This design was run with a modified .lib file in place of the original IHP SG13G2 PDK's. Gate delays, capacitances and power were changed (see the excerpt below), so these are not the results of the original IHP SG13G2. The PDK's .lef, .gds and wire RC files are unchanged.

### src/rtl/hs_rx_multilane_deskew_pkg.sv
// Shared types and helpers for the multi-lane HS receive front end.
package hs_rx_pkg;

  typedef enum logic [1:0] {IDLE, HUNT, ACTIVE, ERR} hs_state_e;

  localparam logic [7:0] SYNC_BYTE_DFLT = 8'hB8;

  function automatic logic [3:0] hamming8(input logic [7:0] a, input logic [7:0] b);
    logic [3:0] n;
    n = '0;
    for (int i = 0; i < 8; i++) n = n + {3'b000, a[i] ^ b[i]};
    return n;
  endfunction

endpackage

### src/rtl/hs_rx_multilane_deskew_lane.sv
// One HS lane: sync hunt at either DDR phase, LSB-first byte assembly and a
// small deskew FIFO. The whole lane is cleared whenever run_i is low.
module hs_lane_rx
  import hs_rx_pkg::*;
#(
  parameter logic [7:0] SYNC_BYTE   = SYNC_BYTE_DFLT,
  parameter int         SOT_ERR_TOL = 1,
  parameter int         SKEW_DEPTH  = 4
) (
  input  logic       clk_i,
  input  logic       rst_n_i,
  input  logic       run_i,
  input  logic [1:0] bits_i,
  input  logic       rd_i,
  output logic       locked_o,
  output logic       err1_o,
  output logic       empty_o,
  output logic       ovf_o,
  output logic [7:0] byte_o
);

  localparam int AW = $clog2(SKEW_DEPTH);
  localparam logic [AW:0] PTR_ONE = (AW + 1)'(1);

  logic [9:0]  sr_q, sr_d;
  logic        locked_q, phase_q;
  logic [1:0]  cnt_q;
  logic [AW:0] wr_q, rd_q;
  logic [7:0]  mem_q [SKEW_DEPTH];
  logic [7:0]  win_e, win_l, byte_w;
  logic        hit, hit_phase, hit_err, wr, full;

  // Newest bits enter at the top, so sr_q[9] is the latest received bit.
  assign sr_d  = {bits_i[1], bits_i[0], sr_q[9:2]};
  assign win_e = sr_q[8:1];
  assign win_l = sr_q[9:2];

  always_comb begin
    hit       = 1'b0;
    hit_phase = 1'b0;
    hit_err   = 1'b0;
    if (run_i && !locked_q) begin
      if (win_e == SYNC_BYTE) begin
        hit = 1'b1;
      end else if (win_l == SYNC_BYTE) begin
        hit       = 1'b1;
        hit_phase = 1'b1;
      end else if (SOT_ERR_TOL != 0 && hamming8(win_e, SYNC_BYTE) == 4'd1) begin
        hit     = 1'b1;
        hit_err = 1'b1;
      end else if (SOT_ERR_TOL != 0 && hamming8(win_l, SYNC_BYTE) == 4'd1) begin
        hit       = 1'b1;
        hit_phase = 1'b1;
        hit_err   = 1'b1;
      end
    end
  end

  // The byte is taken from the incoming shift value so it lands in the FIFO on its completing edge.
  assign byte_w   = phase_q ? sr_d[9:2] : sr_d[8:1];
  assign wr       = run_i && locked_q && (cnt_q == 2'd3);
  assign full     = (wr_q[AW] != rd_q[AW]) && (wr_q[AW-1:0] == rd_q[AW-1:0]);
  assign empty_o  = (wr_q == rd_q);
  assign ovf_o    = wr && full;
  assign locked_o = locked_q;
  assign err1_o   = hit_err;
  assign byte_o   = mem_q[rd_q[AW-1:0]];

  always_ff @(posedge clk_i) begin
    if (!rst_n_i || !run_i) begin
      sr_q     <= '0;
      locked_q <= 1'b0;
      phase_q  <= 1'b0;
      cnt_q    <= '0;
      wr_q     <= '0;
      rd_q     <= '0;
    end else begin
      sr_q <= sr_d;
      if (hit) begin
        locked_q <= 1'b1;
        phase_q  <= hit_phase;
        cnt_q    <= 2'd1;
      end else if (locked_q) begin
        cnt_q <= cnt_q + 2'd1;
      end
      if (wr && !full) wr_q <= wr_q + PTR_ONE;
      if (rd_i) rd_q <= rd_q + PTR_ONE;
    end
  end

  always_ff @(posedge clk_i) begin
    if (wr && !full) mem_q[wr_q[AW-1:0]] <= byte_w;
  end

endmodule

### src/rtl/hs_rx_multilane_deskew.sv
// Multi-lane HS receive front end: burst control FSM, SoT timeout, and
// aligned pop of one byte per lane once every lane FIFO holds data.
module hs_rx_multilane_deskew
  import hs_rx_pkg::*;
#(
  parameter int         LANES        = 1,
  parameter logic [7:0] SYNC_BYTE    = SYNC_BYTE_DFLT,
  parameter int         SOT_ERR_TOL  = 1,
  parameter int         SKEW_DEPTH   = 4,
  parameter int         SYNC_TIMEOUT = 64
) (
  input  logic                 RxDDRClkHS,
  input  logic                 RST,
  input  logic                 Enable_HS_RX,
  input  logic [2*LANES-1:0]   HS_RX_DATA,
  output logic                 RxActiveHS,
  output logic                 RxSyncHS,
  output logic                 RxValidHS,
  output logic [8*LANES-1:0]   RxDataHS,
  output logic                 ErrSotHS,
  output logic                 ErrSotSyncHS
);

  localparam int TW = $clog2(SYNC_TIMEOUT + 1);
  localparam logic [TW-1:0] TMO  = TW'(SYNC_TIMEOUT);
  localparam logic [TW-1:0] TONE = TW'(1);

  hs_state_e            state_q, state_d;
  logic [TW-1:0]        tcnt_q;
  logic                 valid_q, sync_q, err_sot_q, err_seen_q;
  logic [8*LANES-1:0]   data_q, lane_bytes;
  logic [LANES-1:0]     locked, err1, empty, ovf;
  logic                 run, pop, timeout, rx_active, err_sync;

  for (genvar gi = 0; gi < LANES; gi++) begin : g_lane
    hs_lane_rx #(
      .SYNC_BYTE  (SYNC_BYTE),
      .SOT_ERR_TOL(SOT_ERR_TOL),
      .SKEW_DEPTH (SKEW_DEPTH)
    ) u_lane (
      .clk_i   (RxDDRClkHS),
      .rst_n_i (RST),
      .run_i   (run),
      .bits_i  (HS_RX_DATA[2*gi +: 2]),
      .rd_i    (pop),
      .locked_o(locked[gi]),
      .err1_o  (err1[gi]),
      .empty_o (empty[gi]),
      .ovf_o   (ovf[gi]),
      .byte_o  (lane_bytes[8*gi +: 8])
    );
  end

  assign pop     = run && !(|empty) && !(|ovf);
  assign timeout = (state_q == HUNT) && (tcnt_q == TMO) && !(&locked);

  always_ff @(posedge RxDDRClkHS) begin
    if (!RST) state_q <= IDLE;
    else      state_q <= state_d;
  end

  always_comb begin
    state_d = state_q;
    if (!Enable_HS_RX) begin
      state_d = IDLE;
    end else begin
      case (state_q)
        IDLE:    state_d = HUNT;
        HUNT:    if (|ovf || timeout) state_d = ERR;
                 else if (pop)        state_d = ACTIVE;
        ACTIVE:  if (|ovf) state_d = ERR;
        default: state_d = state_q;
      endcase
    end
  end

  always_comb begin
    rx_active = 1'b0;
    err_sync  = 1'b0;
    run       = 1'b0;
    case (state_q)
      HUNT:    run = Enable_HS_RX;
      ACTIVE:  begin rx_active = 1'b1; run = Enable_HS_RX; end
      ERR:     err_sync = 1'b1;
      default: ;
    endcase
  end

  // Data is zeroed on an enable drop so no stale group is left on the bus.
  always_ff @(posedge RxDDRClkHS) begin
    if (!RST) begin
      valid_q    <= 1'b0;
      sync_q     <= 1'b0;
      err_sot_q  <= 1'b0;
      err_seen_q <= 1'b0;
      data_q     <= '0;
      tcnt_q     <= '0;
    end else begin
      valid_q   <= pop;
      sync_q    <= pop && (state_q == HUNT);
      err_sot_q <= run && (|err1) && !err_seen_q;
      if (pop)                data_q <= lane_bytes;
      else if (!Enable_HS_RX) data_q <= '0;
      if (!run)               err_seen_q <= 1'b0;
      else if (|err1)         err_seen_q <= 1'b1;
      if (state_q != HUNT)    tcnt_q <= '0;
      else if (tcnt_q != TMO) tcnt_q <= tcnt_q + TONE;
    end
  end

  assign RxActiveHS   = rx_active;
  assign ErrSotSyncHS = err_sync;
  assign RxSyncHS     = sync_q;
  assign RxValidHS    = valid_q;
  assign RxDataHS     = data_q;
  assign ErrSotHS     = err_sot_q;

endmodule

### config.mk
export PLATFORM = ihp-sg13g2
export DESIGN_NAME = hs_rx_multilane_deskew
export DESIGN_NICKNAME = d
export VERILOG_FILES = /design/src/rtl/hs_rx_multilane_deskew_pkg.sv /design/src/rtl/hs_rx_multilane_deskew_lane.sv /design/src/rtl/hs_rx_multilane_deskew.sv
export SDC_FILE = /design/constraint.sdc
export NUM_CORES = 1
export LEC_CHECK = 0
export BUFFER_PORTS_ARGS = -buffer_cell sg13g2_buf_2
export CAP_MARGIN = 10
export CORE_ASPECT_RATIO = 0.8
export CORE_MARGIN = 22
export CORE_UTILIZATION = 55
export CTS_CLUSTER_DIAMETER = 150
export CTS_CLUSTER_SIZE = 5
export DETAILED_ROUTE_END_ITERATION = 10
export LIB_FILES = /design/modified/sg13g2_stdcell_typ_1p20V_25C.lib
export MAX_ROUTING_LAYER = Metal4
export PLACE_DENSITY = 0.86
export SYNTH_ARGS = -nofsm -noshare
export SYNTH_HDL_FRONTEND = slang
export SYNTH_SLANG_ARGS = --single-unit
### constraint.sdc
create_clock -name RxDDRClkHS -period 1.38 [get_ports RxDDRClkHS]
set_clock_uncertainty 0.15 [all_clocks]
set_input_delay 0.069 -clock RxDDRClkHS [delete_from_list [all_inputs] [get_ports RxDDRClkHS]]
set_output_delay 0.069 -clock RxDDRClkHS [all_outputs]
set_load 0.01 [all_outputs]
### ihp-sg13g2_excerpts/config.mk
# Excerpt of ihp-sg13g2/config.mk
# The design's config.mk overrides what is set with ?=.
export DONT_USE_CELLS += \
sg13g2_lgcp_1 \
sg13g2_sighold \
sg13g2_slgcp_1 \
sg13g2_dfrbp_2
export IO_PLACER_V ?= Metal2
export IO_PLACER_H ?= Metal3
export MIN_ROUTING_LAYER    ?= Metal2
export MAX_ROUTING_LAYER    ?= Metal5
### ihp-sg13g2_excerpts/tech.lef
# Excerpt of ihp-sg13g2/lef/sg13g2_tech.lef
LAYER Metal2
  TYPE ROUTING ;
  DIRECTION VERTICAL ;
  PITCH 0.48 ;
  WIDTH 0.20 ;
END Metal2
LAYER Metal3
  TYPE ROUTING ;
  DIRECTION HORIZONTAL ;
  PITCH 0.42 ;
  WIDTH 0.20 ;
END Metal3
LAYER Metal4
  TYPE ROUTING ;
  DIRECTION VERTICAL ;
  PITCH 0.48 ;
  WIDTH 0.20 ;
END Metal4
LAYER Metal5
  TYPE ROUTING ;
  DIRECTION HORIZONTAL ;
  PITCH 0.42 ;
  WIDTH 0.20 ;
END Metal5
# Excerpt of ihp-sg13g2/lef/sg13g2_stdcell.lef
SITE CoreSite
  CLASS CORE ;
  SIZE 0.48 BY 3.78 ;
END CoreSite
### ihp-sg13g2_excerpts/setRC.tcl
# Excerpt of ihp-sg13g2/setRC.tcl
# Resistance in kohm and capacitance in pF, per um of wire. Final timing uses extracted values instead.
set_layer_rc -layer Metal2 -resistance 2.53519E-03 -capacitance 1.69121E-04
set_layer_rc -layer Metal3 -resistance 1.54329E-03 -capacitance 1.82832E-04
set_layer_rc -layer Metal4 -resistance 6.31424E-04 -capacitance 1.66454E-04
set_layer_rc -layer Metal5 -resistance 6.84051E-04 -capacitance 8.57431E-05
set_wire_rc -signal -resistance 2.07259E-03 -capacitance 1.73072E-04
set_wire_rc -clock -resistance 2.48603E-03 -capacitance 1.44812E-04
### ihp-sg13g2_excerpts/modified/cells.lib
/* modified .lib: these are not the original PDK's values */
/* Excerpt of the modified library that the flow read. Cells: for some kinds of gate, the type with
   the most instances after synthesis (run 1). Some cells of the worst setup path after layout (run
   1) are included. Delay tables are given for some arcs of that path, cut to the rows and columns
   near its slews and loads. Where several tables fit an arc's edges, the slowest sets its delay;
   tables that set no delay on this path are left out. Further tables are examples, with their first
   few index points only. Everything else is left out. */
/* /design/modified/sg13g2_stdcell_typ_1p20V_25C.lib (modified) */
library (sg13g2_stdcell_typ_1p20V_25C) {
  delay_model : table_lookup;
  capacitive_load_unit (1,pf);
  leakage_power_unit : "1pW";
  time_unit : "1ns";
  voltage_unit : "1V";
  nom_voltage : 1.2;
  power_lut_template (POWER_7x7ds1) {
    variable_1 : input_transition_time;
    variable_2 : total_output_net_capacitance;
  }
  lu_table_template (TIMING_DELAY_7x7ds1) {
    variable_1 : input_net_transition;
    variable_2 : total_output_net_capacitance;
  }
  power_lut_template (passive_POWER_7x1ds1) {
    variable_1 : input_transition_time;
  }
  cell (sg13g2_a21oi_1) {
    area : 9.072;
    cell_leakage_power : 124.78;
    pin (Y) {
      direction : "output";
      function : "!((A1*A2)+B1)";
    }
    pin (A1) {
      direction : "input";
      capacitance : 0.00367698;
    }
    pin (A2) {
      direction : "input";
      capacitance : 0.00372038;
    }
    pin (B1) {
      direction : "input";
      capacitance : 0.00351151;
    }
  }
  cell (sg13g2_a21oi_2) {
    area : 14.5152;
    pin (Y) {
      direction : "output";
      function : "!((A1*A2)+B1)";
      timing () {
        related_pin : "B1";
        timing_sense : negative_unate;
        timing_type : combinational;
        when : "(A1 * !A2)";
        cell_rise (TIMING_DELAY_7x7ds1) {
          index_1 ("0.0186, 0.0966, 0.174, 0.3294");
          index_2 ("0.001, 0.0468, 0.078");
          values ( \
            "0.0229135, 0.101003, 0.152607", \
            "0.037651, 0.121087, 0.172825", \
            "0.0462663, 0.140411, 0.192749", \
            "0.0579838, 0.174356, 0.231577" \
          );
        }
      }
    }
    pin (A1) {
      direction : "input";
      capacitance : 0.00709191;
    }
    pin (A2) {
      direction : "input";
      capacitance : 0.00741794;
    }
    pin (B1) {
      direction : "input";
      capacitance : 0.00688093;
    }
  }
  cell (sg13g2_and2_1) {
    area : 9.072;
    cell_leakage_power : 225.68;
    pin (X) {
      direction : "output";
      function : "(A*B)";
      timing () {
        related_pin : "A";
        timing_sense : positive_unate;
        timing_type : combinational;
        cell_rise (TIMING_DELAY_7x7ds1) {
          index_1 ("0.0186, 0.0966, 0.174");
          index_2 ("0.001, 0.0234");
          values ( \
            "0.0338117, 0.0688918", \
            "0.0502285, 0.085805", \
            "0.0610016, 0.0969995" \
          );
        }
      }
    }
    pin (A) {
      direction : "input";
      capacitance : 0.00302565;
    }
    pin (B) {
      direction : "input";
      capacitance : 0.00301798;
    }
  }
  cell (sg13g2_buf_1) {
    area : 7.2576;
    cell_leakage_power : 116.936;
    pin (X) {
      direction : "output";
      function : "A";
      timing () {
        related_pin : "A";
        timing_sense : positive_unate;
        timing_type : combinational;
        cell_rise (TIMING_DELAY_7x7ds1) {
          index_1 ("0.0186, 0.0966, 0.174");
          index_2 ("0.001, 0.0234, 0.039");
          values ( \
            "0.0303175, 0.0703421, 0.0969235", \
            "0.0506143, 0.0910291, 0.117654", \
            "0.0633107, 0.104175, 0.130749" \
          );
        }
      }
    }
    pin (A) {
      direction : "input";
      capacitance : 0.00269343;
    }
  }
  cell (sg13g2_dfrbpq_1) {
    area : 48.9888;
    cell_leakage_power : 709.617;
    pin (Q) {
      direction : "output";
      function : "IQ";
      timing () {
        related_pin : "CLK";
        timing_sense : non_unate;
        timing_type : rising_edge;
        cell_rise (TIMING_DELAY_7x7ds1) {
          index_1 ("0.0186, 0.0966, 0.174");
          index_2 ("0.0234, 0.039");
          values ( \
            "0.11964, 0.143031", \
            "0.140239, 0.163692", \
            "0.154035, 0.177482" \
          );
        }
      }
    }
    pin (CLK) {
      direction : "input";
      capacitance : 0.00321283;
      internal_power () {
        rise_power (passive_POWER_7x1ds1) {
          index_1 ("0.0186, 0.0966, 0.174");
          values ( \
            "0.00706995, 0.00682272, 0.00683962" \
          );
        }
      }
    }
    pin (D) {
      direction : "input";
      capacitance : 0.00164676;
    }
    pin (RESET_B) {
      direction : "input";
      capacitance : 0.00590053;
    }
    ff (IQ,IQN) {
      clear : "RESET_B'";
      clocked_on : "CLK";
      next_state : "D";
    }
  }
  cell (sg13g2_inv_1) {
    area : 5.4432;
    cell_leakage_power : 62.3732;
    pin (Y) {
      direction : "output";
      function : "!(A)";
      timing () {
        related_pin : "A";
        timing_sense : negative_unate;
        timing_type : combinational;
        cell_rise (TIMING_DELAY_7x7ds1) {
          index_1 ("0.0186, 0.0966, 0.174");
          index_2 ("0.001, 0.0234, 0.039");
          values ( \
            "0.0183026, 0.0755582, 0.114042", \
            "0.0354517, 0.113367, 0.153384", \
            "0.0440188, 0.143317, 0.188001" \
          );
        }
      }
    }
    pin (A) {
      direction : "input";
      capacitance : 0.00266673;
    }
  }
  cell (sg13g2_mux2_1) {
    area : 18.144;
    cell_leakage_power : 335.021;
    pin (X) {
      direction : "output";
      function : "(!S*A0)+(S*A1)";
      timing () {
        related_pin : "S";
        timing_sense : negative_unate;
        timing_type : combinational;
        when : "(A0 * !A1)";
        cell_fall (TIMING_DELAY_7x7ds1) {
          index_1 ("0.174, 0.3294, 0.6408");
          index_2 ("0.001, 0.0234, 0.039");
          values ( \
            "0.12369, 0.165858, 0.189153", \
            "0.14322, 0.185448, 0.208679", \
            "0.171787, 0.21403, 0.237322" \
          );
        }
      }
      internal_power () {
        related_pin : "S";
        rise_power (POWER_7x7ds1) {
          index_1 ("0.0186, 0.0966, 0.174");
          index_2 ("0.001, 0.0234");
          values ( \
            "0.00916754, 0.00955194", \
            "0.00907528, 0.0094402", \
            "0.00904377, 0.00933718" \
          );
        }
      }
    }
    pin (A0) {
      direction : "input";
      capacitance : 0.00344788;
    }
    pin (A1) {
      direction : "input";
      capacitance : 0.00357692;
    }
    pin (S) {
      direction : "input";
      capacitance : 0.00626238;
    }
  }
  cell (sg13g2_nand2_1) {
    area : 7.2576;
    cell_leakage_power : 125.931;
    pin (Y) {
      direction : "output";
      function : "!(A*B)";
    }
    pin (A) {
      direction : "input";
      capacitance : 0.00409802;
    }
    pin (B) {
      direction : "input";
      capacitance : 0.00422893;
    }
  }
  cell (sg13g2_nand4_1) {
    area : 10.8864;
    pin (Y) {
      direction : "output";
      function : "!(A*B*C*D)";
      timing () {
        related_pin : "C";
        timing_sense : negative_unate;
        timing_type : combinational;
        cell_fall (TIMING_DELAY_7x7ds1) {
          index_1 ("0.0186, 0.0966");
          index_2 ("0.001, 0.0234");
          values ( \
            "0.0593923, 0.192835", \
            "0.07863, 0.215327" \
          );
        }
      }
    }
    pin (A) {
      direction : "input";
      capacitance : 0.00407686;
    }
    pin (B) {
      direction : "input";
      capacitance : 0.00427468;
    }
    pin (C) {
      direction : "input";
      capacitance : 0.00430128;
    }
    pin (D) {
      direction : "input";
      capacitance : 0.00425906;
    }
  }
  cell (sg13g2_nor2_1) {
    area : 7.2576;
    cell_leakage_power : 106.971;
    pin (Y) {
      direction : "output";
      function : "!(A+B)";
      internal_power () {
        related_pin : "B";
        rise_power (POWER_7x7ds1) {
          index_1 ("0.0186, 0.0966, 0.174");
          index_2 ("0.001, 0.0234, 0.039");
          values ( \
            "0.00152439, 0.00180951, 0.00181122", \
            "0.00146746, 0.00163666, 0.0016609", \
            "0.00157262, 0.00162156, 0.00163455" \
          );
        }
      }
    }
    pin (A) {
      direction : "input";
      capacitance : 0.00331434;
    }
    pin (B) {
      direction : "input";
      capacitance : 0.00318178;
    }
  }
  cell (sg13g2_nor2b_2) {
    area : 12.7008;
    pin (Y) {
      direction : "output";
      function : "!(A+!B_N)";
      timing () {
        related_pin : "B_N";
        timing_sense : positive_unate;
        timing_type : combinational;
        cell_rise (TIMING_DELAY_7x7ds1) {
          index_1 ("0.0186, 0.0966");
          index_2 ("0.001, 0.0468, 0.078");
          values ( \
            "0.069916, 0.190444, 0.270364", \
            "0.10376, 0.224393, 0.304567" \
          );
        }
      }
    }
    pin (A) {
      direction : "input";
      capacitance : 0.0061821;
    }
    pin (B_N) {
      direction : "input";
      capacitance : 0.00292171;
    }
  }
  cell (sg13g2_o21ai_1) {
    area : 9.072;
    cell_leakage_power : 119.042;
    pin (Y) {
      direction : "output";
      function : "!((A1+A2)*B1)";
      timing () {
        related_pin : "A1";
        timing_sense : negative_unate;
        timing_type : combinational;
        cell_rise (TIMING_DELAY_7x7ds1) {
          index_1 ("0.0186, 0.0966");
          index_2 ("0.001, 0.0234, 0.039");
          values ( \
            "0.05481, 0.183374, 0.271407", \
            "0.0781856, 0.209946, 0.298211" \
          );
        }
      }
    }
    pin (A1) {
      direction : "input";
      capacitance : 0.00310183;
    }
    pin (A2) {
      direction : "input";
      capacitance : 0.00307335;
    }
    pin (B1) {
      direction : "input";
      capacitance : 0.00295286;
    }
  }
  cell (sg13g2_or3_1) {
    area : 12.7008;
    cell_leakage_power : 198.734;
    pin (X) {
      direction : "output";
      function : "(A+B+C)";
      timing () {
        related_pin : "A";
        timing_sense : positive_unate;
        timing_type : combinational;
        cell_rise (TIMING_DELAY_7x7ds1) {
          index_1 ("0.0186, 0.0966, 0.174");
          index_2 ("0.001, 0.0234");
          values ( \
            "0.0497084, 0.101792", \
            "0.0811903, 0.133577", \
            "0.102594, 0.155822" \
          );
        }
      }
    }
    pin (A) {
      direction : "input";
      capacitance : 0.00370975;
    }
    pin (B) {
      direction : "input";
      capacitance : 0.00361451;
    }
    pin (C) {
      direction : "input";
      capacitance : 0.0034364;
    }
  }
  cell (sg13g2_tiehi) {
    area : 7.2576;
    cell_leakage_power : 47.0335;
    pin (L_HI) {
      direction : "output";
      function : "1";
    }
  }
  cell (sg13g2_xor2_1) {
    area : 14.5152;
    cell_leakage_power : 262.44;
    pin (X) {
      direction : "output";
      function : "(A^B)";
      timing () {
        related_pin : "B";
        timing_sense : positive_unate;
        timing_type : combinational;
        when : "!A";
        cell_rise (TIMING_DELAY_7x7ds1) {
          index_1 ("0.0186, 0.0966, 0.174");
          index_2 ("0.001, 0.0234, 0.039");
          values ( \
            "0.0374294, 0.101673, 0.146109", \
            "0.053088, 0.118418, 0.163229", \
            "0.063734, 0.129102, 0.173908" \
          );
        }
      }
    }
    pin (A) {
      direction : "input";
      capacitance : 0.00758376;
    }
    pin (B) {
      direction : "input";
      capacitance : 0.00677901;
    }
  }
}
The following results are with the modified .lib, not the original.
== Word level (Yosys, flattened, before mapping) ==
Memory sizes are Yosys's and may differ from the RTL's. A register that Yosys moved wholly into a read port is not among the register bits.
Cells that the tools add are included.
Storage, ports and cells
  bits of input ports: 5
  bits in writable memories: 32
  memories: 1
  word-level logic and storage cells: 116
  flip-flop bits (word level): 41
  output and inout port bits: 13
Cells by class
  multiplexer cells: 28
  reduce and logical (&&, ||, !) cells: 31
  add/sub/neg operators: 18
  bitwise operators: 7
  equality and inequality tests: 17
Memory list
  g_lane[0].u_lane.mem_q: words 4, width 8, rd ports 1, clocked after memory_dff 1, write ports 1, line hs_rx_multilane_deskew_lane.sv:29  | logic [7:0] mem_q [SKEW_DEPTH];
Operators with widths (number)
  $add 4x1->4: 12
  $mux 8: 3
  $mux 1: 19
  $eq 8x8->1 const B: 2
  $logic_and 1x1->1: 13
  $mux 2: 5
  $eq 4x1->1 const B: 2
  $add 7x1->7 const B: 1
  $eq 7x7->1 const B: 1
  $logic_not 1->1: 7
  $ne 7x7->1 const B: 1
  $not 1->1: 7
  $add 3x1->3 const B: 2
  $eq 2x2->1 const B: 3
  $ne 2x1->1 const B: 3
  $pmux 2 s3: 1
  $reduce_or 2->1: 3
  $add 1x1->2: 2
  $reduce_and 2->1: 2
  $eq 3x3->1: 1
  $ne 3x3->1 const B: 1
  $reduce_and 3->1: 1
  $reduce_bool 3->1: 1
  $add 2x1->2 const B: 1
  6 further kinds: 7

== Longest topological paths before layout ==
Gate-level depths: netlist (run 1).
  word-level depth: 15
  gate-level depth with buffers: 7

== Modules after synthesis ==
Synthesis (run 1) repeated with hierarchy kept, for this count alone.
Unflattened totals
  cell total of the unflattened synthesis: 314
  area, all modules: 6490.1 µm²
Modules (own cells, without submodules)
  hs_lane_rx: area each 4717.4 µm², sequential area each 2596.4 µm², cells an instance 213, times used 1
  hs_rx_multilane_deskew: area each 1772.7 µm², sequential area each 1028.8 µm², cells an instance 101, times used 1

== Least setup slack after synthesis (run 1) ==
No wires, ideal clock.
  path type: reg2reg
  start: reg state_q[0]
  end: mem g_lane[0].u_lane.mem_q[0][2]
  required time: 1.166 ns
  slack: 0.408 ns
  library setup time: 0.064 ns
  data arrival time: 0.758 ns
  stages on the path, launching flop included: 8
  path through: dfrbpq_1 > xor2_1 > nand4_1 > a21oi_2 > nor2b_2 > nor2b_2 > buf_8 > mux2_1
Between the ends
  cells in the longest elaborated chain, start to end: 8
  elaborated cells on any way between the ends: 9
  those cells by class: 2 x eq/ne; 3 x mux; 4 x reduce/logical
Ends and longest elaborated chain
  from (decl): line hs_rx_multilane_deskew.sv:28  | hs_state_e state_q, state_d;
  from (signal assigned): line hs_rx_multilane_deskew.sv:59  | else state_q <= state_d;
  $eq 2x1->1 or $eq 2x2->1 (tied branches): line hs_rx_multilane_deskew.sv:81  | case (state_q)
  $reduce_or 2->1 (no source line) (*)
  $mux 1 (*): line hs_rx_multilane_deskew.sv:81
  $logic_and 1x1->1 (*) (2 in a row): line hs_rx_multilane_deskew_lane.sv:61  | assign wr = run_i && locked_q && (cnt_q == 2'd3);
  $logic_and 1x1->1 (*): line hs_rx_multilane_deskew_lane.sv:92  | if (wr && !full) mem_q[wr_q[AW-1:0]] <= byte_w;
  $mux 1 (*): line hs_rx_multilane_deskew_lane.sv:92
  $mux 1 (implied by the code) (*): line hs_rx_multilane_deskew_lane.sv:92
  to (decl): line hs_rx_multilane_deskew_lane.sv:29
Every way passes the cells marked *; elsewhere a longest branch is shown, timed or not.

== Final worst setup path (run 1) ==
  start: reg state_q[0]
  end: mem g_lane[0].u_lane.mem_q[0][3]
Same word-level chain as after synthesis.

== Use of the excerpt's cells after synthesis (run 1) ==
Cells by type
  dfrbpq_1: number 74, total area 3625.2 µm²
  mux2_1: number 40, total area 725.8 µm²
  nor2_1: number 31, total area 225.0 µm²
  nand2_1: number 20, total area 145.2 µm²
  inv_1: number 14, total area 76.2 µm²
  xor2_1: number 12, total area 174.2 µm²
  and2_1: number 12, total area 108.9 µm²
  a21oi_1: number 11, total area 99.8 µm²
  buf_1: number 8, total area 58.1 µm²
  o21ai_1: number 7, total area 63.5 µm²
  or3_1: number 3, total area 38.1 µm²
  a21oi_2: number 2, total area 29.0 µm²
  nor2b_2: number 2, total area 25.4 µm²
  nand4_1: number 1, total area 10.9 µm²
  tiehi: number 1, total area 7.3 µm²
  other types (15): number 69, total area 994.0 µm²
  total: number 307, total area 6406.4 µm²

== Slew, load and delay along the final worst setup path (run 1) ==
Extracted parasitics: loads include the wires, and delays are computed at the effective capacitance, not at the whole load.
Start of the path
  path type: reg2reg
  launch clock arrival: 0.2034 ns
Arcs
  dfrbpq_1: arc CLK -> Q, edge in and out rise -> rise, input wire delay 0.0000 ns, slew at the input 0.0181 ns, fanout 6, load 0.0287 pF, cell delay 0.1272 ns, arrival at the output 0.3306 ns
  xor2_1: arc B -> X, edge in and out rise -> rise, input wire delay 0.0004 ns, slew at the input 0.0659 ns, fanout 4, load 0.0190 pF, cell delay 0.0989 ns, arrival at the output 0.4300 ns
  nand4_1: arc C -> Y, edge in and out rise -> fall, input wire delay 0.0002 ns, slew at the input 0.0898 ns, fanout 2, load 0.0122 pF, cell delay 0.1449 ns, arrival at the output 0.5750 ns
  a21oi_2: arc B1 -> Y, edge in and out fall -> rise, input wire delay 0.0001 ns, slew at the input 0.1236 ns, fanout 4, load 0.0228 pF, cell delay 0.0821 ns, arrival at the output 0.6573 ns
  nor2b_2: arc B_N -> Y, edge in and out rise -> rise, input wire delay 0.0002 ns, slew at the input 0.0727 ns, fanout 2, load 0.0114 pF, cell delay 0.1208 ns, arrival at the output 0.7783 ns
  nor2b_2: arc B_N -> Y, edge in and out rise -> rise, input wire delay 0.0001 ns, slew at the input 0.0609 ns, fanout 8, load 0.0659 pF, cell delay 0.2571 ns, arrival at the output 1.0356 ns
  mux2_1: arc S -> X, edge in and out rise -> fall, input wire delay 0.0012 ns, slew at the input 0.2502 ns, fanout 1, load 0.0038 pF, cell delay 0.1385 ns, arrival at the output 1.1752 ns
At the end point
  data arrival time: 1.1753 ns
  required time: 1.3676 ns
  slack: 0.1923 ns

The following results are with the modified .lib, not the original.
==> results.md, run 1 <==
* Worst Hold Depth at 1
* Ant diodes at 0
* Area fraction in and, or, nand and nor cells after synthesis at 13.9%
* Pwr Total at 3.52 mW
* Initial antenna violation count at 0
* CTS Sinks at 74
* Avg Vias per Cell at 5.55
* Share of power burned in registers at 53.2%
* Multiplexer area fraction after synthesis at 16.1%
* Part of the power in the clock network at 44.5%
* RSZ-0062 raised after global routing: no
* Outcome: finished with violations
* Combinational Power Share at 2.3%
* Skew-Pair Late Insertion Delay at 210 ps
* First-pass GRT wire length at 15,700 um
* Cts bufs inserted at 17
* Number of max-cap violations at 0
* Critical Path RT at 1370 ps
* CTS max path bufs at 2
* Die area at 0.0231 sq mm
* Failing checks: max-fanout violations
* DRT iter0 DRCs at 198
* Vias in the first global route at 2,502
* Worst setup EP type: flop
* Post-route Metal2 wirelength at 5400 um
* Peak VDD IR at 0.00588 V
* Hold Crit Class: flop to flop
* Final hold slack at 13.0 ps
* Pleak at 270 nW
* Fraction of layout cells with a size suffix above 1 at 10.6%
* Routed Metal4 length at 148 um
* Setup TNS at 0 ps
* R2R depth at 6
* Slew @ Worst Pin at 279 ps
* Pre-antenna DRT Iters at 4
* WS Path Type: flop to flop
* Initial core utilization at 56.3%
* Metal3 Wirelength at 4140 um
* CTS Root Cell: buf_4
* Seq/Total Area, Yosys at 56.6%
* Mean post-synth cell area at 20.9 sq um
* Largest net degree at the start of global routing at 17
* Synth Warn # at 1
* Tot GR Track Use at 8.52%
* Internal power at 2.84 mW
* Drc violations at 0
* Final period util at 86.1%
* # fillers at 503
* Reg clk slew, reported paths at 20 ps
* Synthesized flop and latch total at 74
* Worst slack at placement at 201 ps
* Register Area at 0.00363 sq mm
* Post-DP HPWL at 7210 um
* Peak Freq at 842 MHz
* Tapcells at 0
* Fin util at 66.8%
* Switching share of total power at 19.3%
* Avg WL per Cell at 22.9 um
* Compound-gate portion of the synthesized area at 5.49%
* Commonest non-fill, non-tap cells in the layout: 74 x dfrbpq_1, 74 x tiehi, 40 x mux2_1, 31 x nor2_1, 23 x buf_2
* Post-synthesis xor/xnor area fraction at 4.76%
* Sw Pwr at 0.681 mW
* CP arrival at 1180 ps
* Vias at 2,355
* Worst slew margin at 88.9%
* Largest family of logic cells by synthesized area: multiplexers
* FP Rows at 25
* Max Transition Viols Final at 0
* # H-tree levels at 4
* DRT Wirelength at 9690 um
* Core area at 0.0114 sq mm
* Max-fanout violation count at 1
* GP Congestion at 0.575
* Number of setup violations in the final report at 0
* Grt ovf at 0
* Die height at 141 um
* Synth cell types at 30
* IO buf count at 17
* Nets@finish at 425
* CTS tree: done
* Layout Area Growth over Synthesis at 18.7%
* Final-report hold violation count at 0
* Fin crit period at 1190 ps
* Power density over cell area at 463 mW/mm^2
* Cell count after synthesis at 307
* Die W at 165 um
* Footprint of the multi-input gates at 0.00258 sq mm
* CP Max Fanout at 8
* Final WS setup at 192 ps
* Post-route ant nets at 0
* # IOs at 18
* Setup crit start kind: flop
* Post-CTS sizing at 0
* Post-Syn Area at 0.00641 sq mm
==> cell families (layout without fill, tap and decap cells) <==
logic type             Yosys count  in the layout
other                            1             74
AND/OR/NAND/NOR                103            103
AO/OA/AOI/OAI                   33             33
flip-flops                      74             74
buffers and inverters           27             71
multiplexers                    48             48
XOR/XNOR                        21             21
==> registers in the layout, summed over array words and instances, names as in the netlist, named ones only <==
signal and cells:
RxValidHS 1, g_lane.u_lane.mem_q 32, ErrSotHS 1, RxDataHS 8, g_lane.u_lane.cnt_q 2, RxSyncHS 1, g_lane.u_lane.phase_q 1, err_seen_q 1
g_lane.u_lane.rd_q 3, tcnt_q 7, state_q 2, g_lane.u_lane.locked_o 1, g_lane.u_lane.wr_q 3, g_lane.u_lane.sr_q 9
==> through the flow <==
| stage | std cells | area (sq um) |
|---|---|---|
| floorplan | 380 | 6940 |
| global placement | 394 | 7050 |
| detailed placement | 394 | 7050 |
| CTS | 422 | 7570 |
| global route | 424 | 7610 |
| finish | 424 | 7610 |
==> cells in the mapped netlist <==
cell / instances / area, sq um
and2_1: 12 / 109
nor2b_2: 2 / 25.4
xor2_1: 12 / 174
nor2b_1: 7 / 63.5
a22oi_1: 7 / 75.9
a21oi_1: 11 / 99.8
nor2_1: 31 / 225
and3_1: 3 / 38.1
xnor2_1: 9 / 131
mux4_1: 8 / 305
a21o_1: 2 / 25.4
nand2b_1: 3 / 27.2
tiehi: 1 / 7.26
nor3_1: 6 / 54.4
a21oi_2: 2 / 29.0
nand3b_1: 4 / 50.8
a221oi_1: 4 / 58.1
buf_8: 1 / 23.6
or3_1: 3 / 38.1
nand3_1: 8 / 72.6
nand4_1: 1 / 10.9
o21ai_1: 7 / 63.5
nor2_2: 1 / 10.9
nand2_1: 20 / 145
nor4_1: 2 / 21.8
buf_1: 8 / 58.1
buf_2: 4 / 36.3
dfrbpq_1: 74 / 3630
mux2_1: 40 / 726
inv_1: 14 / 76.2
==> critical path: stages, from the launching register on <==
cell	delay, ps
dfrbpq_1	130
xor2_1	100
nand4_1	140
a21oi_2	80
nor2b_2	120
nor2b_2	260
mux2_1	140
==> final timing paths <==
path,startpoint,to,slack [ps]
worst max-delay path,state_q[0],g_lane[0].u_lane.mem_q[0][3],190
worst min-delay path,g_lane[0].u_lane.sr_q[8],g_lane[0].u_lane.sr_q[6],10
worst max register to register,state_q[0],g_lane[0].u_lane.mem_q[0][3],190
worst min register to register,g_lane[0].u_lane.sr_q[8],g_lane[0].u_lane.sr_q[6],10
==> power groups by stage <==
| stage | combinational [mW] | clock, mW | sequential, mW |
|---|---|---|---|
| after global placement | 0.0646 | 0 | 1.88 |
| after global routing | 0.0929 | 1.69 | 1.87 |
| after floorplan | 0.0505 | 0 | 1.88 |
| final | 0.0824 | 1.57 | 1.87 |
| after detailed placement | 0.0655 | 0 | 1.88 |
| after CTS | 0.0739 | 1.59 | 1.87 |
==> per-layer routing <==
layer / up-vias / part of all wire (%) / global-route usage, %
Metal5: - / 0 / -
Metal4: 0 / 1.5 / 0
Metal3: 34 / 43 / 9.68
Metal2: 1036 / 56 / 15.5
Metal1: 1285 / - / -
==> what timing repair did <==
item	in CTS	in global routing
hold endpoints to repair	31	2
setup buffers	0	0
hold buffers	5	2
==> layout make-up <==
class	count	share of cell area [%]
clock buffer	23	5.87
inverter	14	1.00
tie	74	7.06
sequential	74	47.7
multi-input combinational	205	33.9
timing repair buffer	34	4.48
Note: power is estimated with default switching activity, not from simulation.
==> run 2, diff against run 1 <==
--- a/config.mk
+++ b/config.mk
@@ -16,6 +16,7 @@
 export LIB_FILES = /design/modified/sg13g2_stdcell_typ_1p20V_25C.lib
 export MAX_ROUTING_LAYER = Metal4
 export PLACE_DENSITY = 0.86
+export REMOVE_ABC_BUFFERS = 1
 export SYNTH_ARGS = -nofsm -noshare
 export SYNTH_HDL_FRONTEND = slang
 export SYNTH_SLANG_ARGS = --single-unit
The following results are with the modified .lib, not the original.
==> results.md, run 2 (synthesized netlist as in run 1, its figures left out) <==
* Pre-antenna DRT Iters at 4
* Tot GR Track Use at 8.35%
* Worst Hold Depth at 1
* Reg2Reg Setup Slack at 170 ps
* GP Congestion at 0.572
* Setup TNS at 0 ps
* Power density over cell area at 466 mW/mm^2
* CP Max Fanout at 8
* Cell Chain, Critical Path: xor2_1 -> nand4_1 -> a21oi_2 -> nor2b_2 -> nor2b_2 -> mux2_1
* CTS max path bufs at 2
* WS Path Type: flop to flop
* Slowest-stage cell, CP: nor2b_2
* Die area at 0.0231 sq mm
* Avg Vias per Cell at 5.50
* Layout Area Growth over Synthesis at 18.2%
* Metal2 usage at 15.3%
* Tapcells at 0
* Slew @ Worst Pin at 290 ps
* Max Transition Viols Final at 0
* Fin crit period at 1210 ps
* Core area at 0.0114 sq mm
* First-pass GRT wire length at 15,600 um
* CP peak stage delay at 270 ps
* Worst slew margin at 88.4%
* Post-route Metal2 wirelength at 5390 um
* Outcome: finished with violations
* Post-CTS sizing at 0
* Nets@finish at 423
* Setup crit start kind: flop
* Worst R2R End: g_lane[0].u_lane.mem_q[0][3]
* Busiest layer in global routing: Metal2
* Max FFs per register at 32
* Vias at 2,321
* R2R depth at 6
* Peak VDD IR at 0.00737 V
* Post-CTS Hold Buffers at 5
* Top delay family on crit path: simple AND/OR/NAND/NOR gates
* Grt ovf at 0
* # fillers at 507
* Hold Crit Class: flop to flop
* Finished Layout Cells at 422
* Final hold slack at 2.37 ps
* Peak Freq at 830 MHz
* Metal4 Usage GRT at 0%
* CTS tree: done
* Post-CTS setup buffer count at 0
* Worst path bufs/invs at 0
* Initial core utilization at 56.3%
* # H-tree levels at 4
* Cts bufs inserted at 17
* Die W at 165 um
* Max-fanout violation count at 1
* Die height at 141 um
* Final-report hold violation count at 0
* Post-DP HPWL at 7090 um
* RSZ-0062 raised after global routing: no
* CP arrival at 1190 ps
* Metal3 Wirelength at 4140 um
* Final period util at 87.3%
* CTS Sinks at 74
* FP Rows at 25
* Pwr Total at 3.53 mW
* Number of max-cap violations at 0
* Initial antenna violation count at 0
* Pleak at 271 nW
* Largest net degree at the start of global routing at 17
* DRT iter0 DRCs at 154
* Routed Metal4 length at 98 um
* Critical Path RT at 1370 ps
* Reg clk slew, reported paths at 20 ps
* Commonest non-fill, non-tap cells in the layout: 74 x dfrbpq_1, 74 x tiehi, 40 x mux2_1, 31 x nor2_1, 23 x buf_2
* Metal3 Use GR at 9.44%
* Skew-Pair Late Insertion Delay at 200 ps
* IO buf count at 17
* Vias in the first global route at 2,489
* Cell count after placement at 394
* Fraction of layout cells with a size suffix above 1 at 10.7%
* Hold endpoint: g_lane[0].u_lane.sr_q[6]
* Reg-to-reg critical path startpoint: state_q[0]
* Worst Min Path Start: g_lane[0].u_lane.sr_q[8]
* CTS Root Cell: buf_4
* Number of setup violations in the final report at 0
* # IOs at 18
* Post-route ant nets at 0
* Fin util at 66.5%
* Worst setup EP type: flop
* Ant diodes at 0
* Failing checks: max-fanout violations
* Avg WL per Cell at 22.8 um
* Drc violations at 0
* DRT Wirelength at 9630 um
* CP dominant cell by count: nor2b_2
* Critical path origin: state_q[0]
-- run 2: how the worst max path moves through the flow --
stage | cells after the start | end | slack, ps
2_1_floorplan | 6 | g_lane[0].u_lane.mem_q[1][2] | 250
3_3_place_gp | 6 | g_lane[0].u_lane.mem_q[0][3] | 230
3_5_place_dp | 6 | g_lane[0].u_lane.mem_q[0][3] | 210
4_1_cts | 6 | g_lane[0].u_lane.mem_q[0][3] | 170
5_1_grt | 6 | g_lane[0].u_lane.mem_q[0][3] | 110
6_report | 6 | g_lane[0].u_lane.mem_q[0][3] | 170
-- run 2: report_power, final --
| part | switching [mW] | internal (mW) |
|---|---|---|
| sequential | 0.00551 | 1.87 |
| clock | 0.629 | 0.948 |
| combinational | 0.0561 | 0.0219 |
| total | 0.690 | 2.84 |
-- run 2: layout make-up --
cell class	count	area [sq um]	share of cell area [%]
clock buffers	23	446	5.89
inverters	14	76.2	1.01
multi-input cells	205	2580	34.1
flip-flops and latches	74	3630	47.9
tie cells	74	537	7.09
repair buffers	32	308	4.07
-- run 2: per-stage QoR --
stage / area (sq um) / setup WS, ps
after floorplan: 6820 / 246
after global placement: 7050 / 234
after detailed placement: 7050 / 207
after CTS: 7570 / 174
after global routing: 7570 / 113
final: 7570 / 175
-- run 2: routing by layer --
| metal | up-vias | share of wire [%] |
|---|---|---|
| Metal3 | 19 | 43 |
| Metal1 | 1276 | - |
| Metal4 | 0 | 1.0 |
| Metal5 | - | 0 |
| Metal2 | 1026 | 56 |
